===== src/rtl/sched_pkg.sv =====
// Shared types and helpers for the edge-triggered round-robin scheduler.
// rr_pick walks from last_id+1 with wrap so any requester count 2..8 works.
package sched_pkg;

    typedef enum logic [1:0] {
        IDLE  = 2'd0,
        GRANT = 2'd1,
        WAIT  = 2'd2
    } state_t;

    function automatic int rr_pick(
        input logic [7:0] pend,
        input int         last,
        input int         n
    );
        int   idx;
        int   sel;
        logic found;
        sel   = 0;
        found = 1'b0;
        for (int k = 1; k <= 8; k++) begin
            idx = (last + k) % n;
            if (k <= n && !found && pend[idx]) begin
                sel   = idx;
                found = 1'b1;
            end
        end
        return sel;
    endfunction

endpackage


===== src/rtl/req_sync_edge.sv =====
// Multi-flop synchronizer for one asynchronous request level, followed by
// a rise detector so a held input yields a single one-cycle pulse.
module req_sync_edge #(
    parameter int SYNC_STAGES = 2
) (
    input  logic clk,
    input  logic rst,
    input  logic d,
    output logic rise
);

    logic [SYNC_STAGES-1:0] chain;
    logic                   prev;

    always_ff @(posedge clk or posedge rst) begin
        if (rst) begin
            chain <= '0;
            prev  <= 1'b0;
        end else begin
            chain <= {chain[SYNC_STAGES-2:0], d};
            prev  <= chain[SYNC_STAGES-1];
        end
    end

    assign rise = chain[SYNC_STAGES-1] & ~prev;

endmodule


===== src/rtl/edge_req_scheduler.sv =====
// Round-robin arbiter sharing one command resource between edge requests,
// with start/done handshake and a watchdog that drops stuck transactions.
module edge_req_scheduler
    import sched_pkg::*;
#(
    parameter int NUM_REQ     = 4,
    parameter int SYNC_STAGES = 2,
    parameter int TIMEOUT_CYC = 1024
) (
    input  logic                       clk,
    input  logic                       rst,
    input  logic [NUM_REQ-1:0]         req_in,
    input  logic                       en,
    input  logic                       res_done,
    output logic                       res_start,
    output logic [$clog2(NUM_REQ)-1:0] grant_id,
    output logic                       busy,
    output logic [NUM_REQ-1:0]         pending,
    output logic [NUM_REQ-1:0]         dropped,
    output logic                       timeout_err
);

    localparam int IW = $clog2(NUM_REQ);
    localparam int TW = $clog2(TIMEOUT_CYC) + 1;

    state_t             state;
    logic [IW-1:0]      last_id;
    logic [TW-1:0]      timer;
    logic [NUM_REQ-1:0] rise;
    logic [NUM_REQ-1:0] clr;
    logic [7:0]         pend8;
    logic               tc_hit;

    for (genvar i = 0; i < NUM_REQ; i++) begin : g_sync
        req_sync_edge #(
            .SYNC_STAGES(SYNC_STAGES)
        ) u_sync (
            .clk (clk),
            .rst (rst),
            .d   (req_in[i]),
            .rise(rise[i])
        );
    end

    always_comb begin
        pend8 = '0;
        pend8[NUM_REQ-1:0] = pending;
    end

    // Clearing the served bit loses to a same-cycle new edge on that bit.
    assign clr = (state == GRANT) ? (NUM_REQ'(1) << grant_id) : '0;

    assign tc_hit      = (timer == TW'(TIMEOUT_CYC - 1));
    assign res_start   = (state == GRANT);
    assign busy        = (state == GRANT) || (state == WAIT);
    assign dropped     = rise & pending & ~clr;
    assign timeout_err = (state == WAIT) && !res_done && tc_hit;

    always_ff @(posedge clk or posedge rst) begin
        if (rst) begin
            state    <= IDLE;
            grant_id <= '0;
            last_id  <= IW'(NUM_REQ - 1);
            timer    <= '0;
            pending  <= '0;
        end else begin
            pending <= (pending & ~clr) | rise;
            unique case (state)
                IDLE: begin
                    if (en && |pending) begin
                        grant_id <= IW'(rr_pick(pend8, int'(last_id), NUM_REQ));
                        state    <= GRANT;
                    end
                end
                GRANT: begin
                    timer <= '0;
                    state <= WAIT;
                end
                WAIT: begin
                    if (res_done || tc_hit) begin
                        state   <= IDLE;
                        last_id <= grant_id;
                    end else begin
                        timer <= timer + 1'b1;
                    end
                end
                default: state <= IDLE;
            endcase
        end
    end

endmodule


===== config.mk =====
export PLATFORM = asap7
export DESIGN_NAME = edge_req_scheduler
export DESIGN_NICKNAME = d
export VERILOG_FILES = /design/src/rtl/sched_pkg.sv /design/src/rtl/req_sync_edge.sv /design/src/rtl/edge_req_scheduler.sv
export SDC_FILE = /design/constraint.sdc
export NUM_CORES = 1
export LEC_CHECK = 0
export ABC_AREA = 0
export BUFFER_PORTS_ARGS = -buffer_cell BUFx2_ASAP7_75t_R
export CAP_MARGIN = 15
export CORE_MARGIN = 1
export CORE_UTILIZATION = 34
export CORNER = WC
export CTS_CLUSTER_SIZE = 30
export DETAILED_ROUTE_END_ITERATION = 8
export HOLD_SLACK_MARGIN = 3.0
export SLEW_MARGIN = 20
export SYNTH_ARGS = -nofsm -noshare
export SYNTH_HDL_FRONTEND = slang
export SYNTH_SLANG_ARGS = --single-unit

===== constraint.sdc =====
# times in ps, capacitances in fF
create_clock -name clk -period 450 [get_ports clk]
set_input_delay 90 -clock clk [delete_from_list [all_inputs] [get_ports clk]]
set_output_delay 90 -clock clk [all_outputs]
set_load 1 [all_outputs]

==> flow_metrics.tcl <==
set metrics [dict create \
    hold_path.class "input port to register" \
    cts_tree "built" \
    path_common_cell "BUFx3" \
    critical_path.top_delay_family "simple AND/OR/NAND/NOR gates" \
    initial_utilization_pct 34.81 \
    dp_hpwl_um 333.4 \
    cp_slowest_cell "DFFASRHQNx1" \
    synthesis.area_sq_um 24.70 \
    clk_pin_slew_ps 56 \
    clock_path_buffers 2 \
    min_period_ps 494.7 \
    vias 1844 \
    grt-ovfl-total 0 \
    synth.area.top_cells "DFFASRHQNx1 51%, INVx1 5.1%, AO21x1 4.6%" \
    powerDensity_nw_per_um2 7426 \
    startpoint "timer[6]" \
    p_leak_nw 312.7 \
    crit_arrival_ps 405 \
    nFillCells 378 \
    clkSinkCount 33 \
    drtPass1Iterations 2 \
    peakVddDrop_v 0.001866 \
    detail_route.wl_per_cell_um 1.421 \
    dieHeight_um 10.52 \
    rsz0062_at_grt "yes" \
    drcViolationCount 0 \
    skew_ps 8.592 \
    final_nets 263 \
    cp-end-kind "primary output" \
    synth_comb_area_leader "simple AND/OR/NAND/NOR gates" \
    ant_nets 0 \
    placementRows 31 \
    slew_violations 0 \
    clock_power_share_pct 15.7 \
    clk_latency_ps 79 \
    setup_viol 2 \
    dieArea_sq_um 110.7 \
    wl_um 452 \
    viasPerCell 5.799 \
    p_seq_share_pct 35.9 \
    track_usage_pct 5.231 \
    netlist_instances 167 \
    hold_viol 0 \
    startpoint_type "register" \
    hold_start "req_in[1]" \
    fin_setup_tns_ps -45.85 \
    worst-path-buf-inv 2 \
    violations "negative setup slack" \
    synth_fa_ha_area_share_pct 0 \
    cts_root_buf "BUFx2" \
    avgSynthCellArea_sq_um 0.1479 \
    grt_pass1_wl_um 735 \
    switchingPower_uw 97.07 \
    place_congestion 0.4931 \
    drt_iter0_markers 26 \
    synth_xor_area_share_pct 0 \
    ys_seq_area_share_pct 50.65 \
    intPower_uw 142.1 \
    cts_buffers 5 \
    synth-compound-area-share_pct 20.01 \
    worstPathRequired_ps 360 \
    ys_ff_latch 33 \
    r2r_start "timer[6]" \
    htree_levels 2 \
    worstSetupPathType "register to primary output" \
    core-area_sq_um 70.96 \
    fmax_ghz 2.021 \
    setup_ws_ps -44.70 \
    ioPinCount 21 \
    max_slew_margin_pct 57.80 \
    fp.dieW_um 10.52 \
    synth-simple-area-share_pct 21.90 \
    diodes 0 \
    ys_warn_count 1 \
    status "complete, but fails checks" \
    placed_area_sq_um 29.96 \
    synth.distinct_cells 35 \
    fin_area_sq_um 32.25 \
    swShare_pct 40.53 \
    io_buffers 20 \
    fin_crit_sh_pct 109.9 \
    first_global_vias 1641 \
    critPathMaxStageDelay_ps 105 \
    fin_util_pct 45.45 \
    maxCapViolCount 0 \
    area_delta_synth_final_pct 30.58 \
    drive_gt1_share_pct 37.50 \
    yosysTopAreaCell "DFFASRHQNx1" \
    p_comb_share_pct 48.4 \
    grt_max_degree 20 \
    cp_max_fo 2 \
    worst_slew_pin_slew_ps 135.1 \
    synth_top_area_share_pct 50.65 \
    path_cells "OR5x1 -> BUFx3 -> NOR3x1 -> AND4x1 -> BUFx3" \
]
## cell usage in the layout, fill, tap and decap left out, types with 7 or more instances in the layout
cell type,count
NAND2x1,7
AND3x1,11
BUFx3,8
BUFx2,51
AND2x2,10
DFFASRHQNx1,33
AO21x1,13
INVx1,26
TIEHIx1,33
## layout make-up
class | instances | area (sq um) | share of cell area [%]
clock inverter | 3 | 0.2624 | 0.8137
timing repair buffer | 54 | 4.053 | 12.57
sequential | 33 | 12.51 | 38.79
clock buffer | 5 | 0.3645 | 1.130
multi-input combinational | 98 | 10.42 | 32.32
tie | 33 | 1.443 | 4.476
inverter | 30 | 1.385 | 4.295
tap | 62 | 1.808 | 5.606
## path summary, 6_finish.rpt
| path | endpoint | slack, ps | cells past startpoint |
|---|---|---|---|
| max reg2reg | timer[3] | 17 | 5 |
| max | timeout_err | -45 | 5 |
| max in group asynchronous | timer[4] | 295 | 3 |
| min in group asynchronous | g_sync[0].u_sync.chain[0] | 31 | 2 |
| min reg2reg | g_sync[1].u_sync.chain[1] | 62 | 1 |
| min | g_sync[1].u_sync.chain[0] | 27 | 2 |
## power by group through the flow
| stage | registers (mW) | logic (mW) | clock network (mW) |
|---|---|---|---|
| final | 0.0860 | 0.116 | 0.0376 |
| after global routing | 0.0872 | 0.123 | 0.0405 |
| after CTS | 0.0863 | 0.110 | 0.0385 |
| after detailed placement | 0.0905 | 0.0994 | 0 |
| after global placement | 0.0906 | 0.0992 | 0 |
| after floorplan | 0.0869 | 0.0794 | 0 |
## routing by layer
layer / part of all wire [%] / wire length, um / track usage, % / vias to the layer above
M1: - / - / - / 714
M2: 40 / 179 / 11.70 / 1013
M3: 49 / 220 / 10.17 / 104
M4: 8.2 / 37 / 1.763 / 13
M5: 3.3 / 15 / 1.989 / 0
M6: 0 / 0 / 0 / 0
M7: 0 / 0 / 0 / -
## synth_stat cells
cell / n
AND2x2: 11
AND3x1: 12
AND4x1: 2
AND4x2: 2
AND5x1: 1
AO211x2: 1
AO21x1: 13
AO21x2: 1
AO221x1: 2
AOI211x1: 2
AOI21x1: 6
AOI221x1: 1
AOI22x1: 1
BUFx2: 3
BUFx3: 1
BUFx6f: 1
DFFASRHQNx1: 33
INVx1: 29
INVx3: 1
NAND2x1: 7
NOR2x1: 5
NOR3x1: 2
OA211x2: 5
OA21x2: 3
OA22x2: 1
OA31x2: 1
OAI21x1: 2
OAI22x1: 2
OR2x2: 2
OR3x1: 6
OR3x2: 1
OR4x1: 2
OR4x2: 1
OR5x1: 3
TIEHIx1: 1
## flip-flops by register name, summed over array words and instances (netlist names)
name,cells
g_sync.u_sync.chain,8
g_sync.u_sync.prev,4
grant_id,2
last_id,2
pending,4
state,2
timer,11
## cells by family after synthesis
family | Yosys count
AOI/OAI and AO/OA | 41
other | 1
DFF | 33
buffers and inverters | 35
and+or+nand+nor | 57
## through the flow
step / hold WS, ps / std cells / power (mW) / setup WS, ps
after floorplan: 67.23 / 199 / 0.1662 / 6.874
after global placement: 67.56 / 290 / 0.1898 / 25.10
after detailed placement: 68.03 / 290 / 0.1899 / 20.78
after CTS: 23.80 / 312 / 0.2346 / -46.22
after global routing: 17.16 / 318 / 0.2504 / -63.99
final: 27.23 / 318 / 0.2395 / -44.70
## repair_timing
action,CTS,global route
pin swaps,4,2
endpoints found under the hold margin,4,0
endpoints found under the setup margin,6,6
resized for setup,8,3
setup buffers,10,6
cloned,0,0
hold buffers,4,0
(Power assumes the default switching activity.)
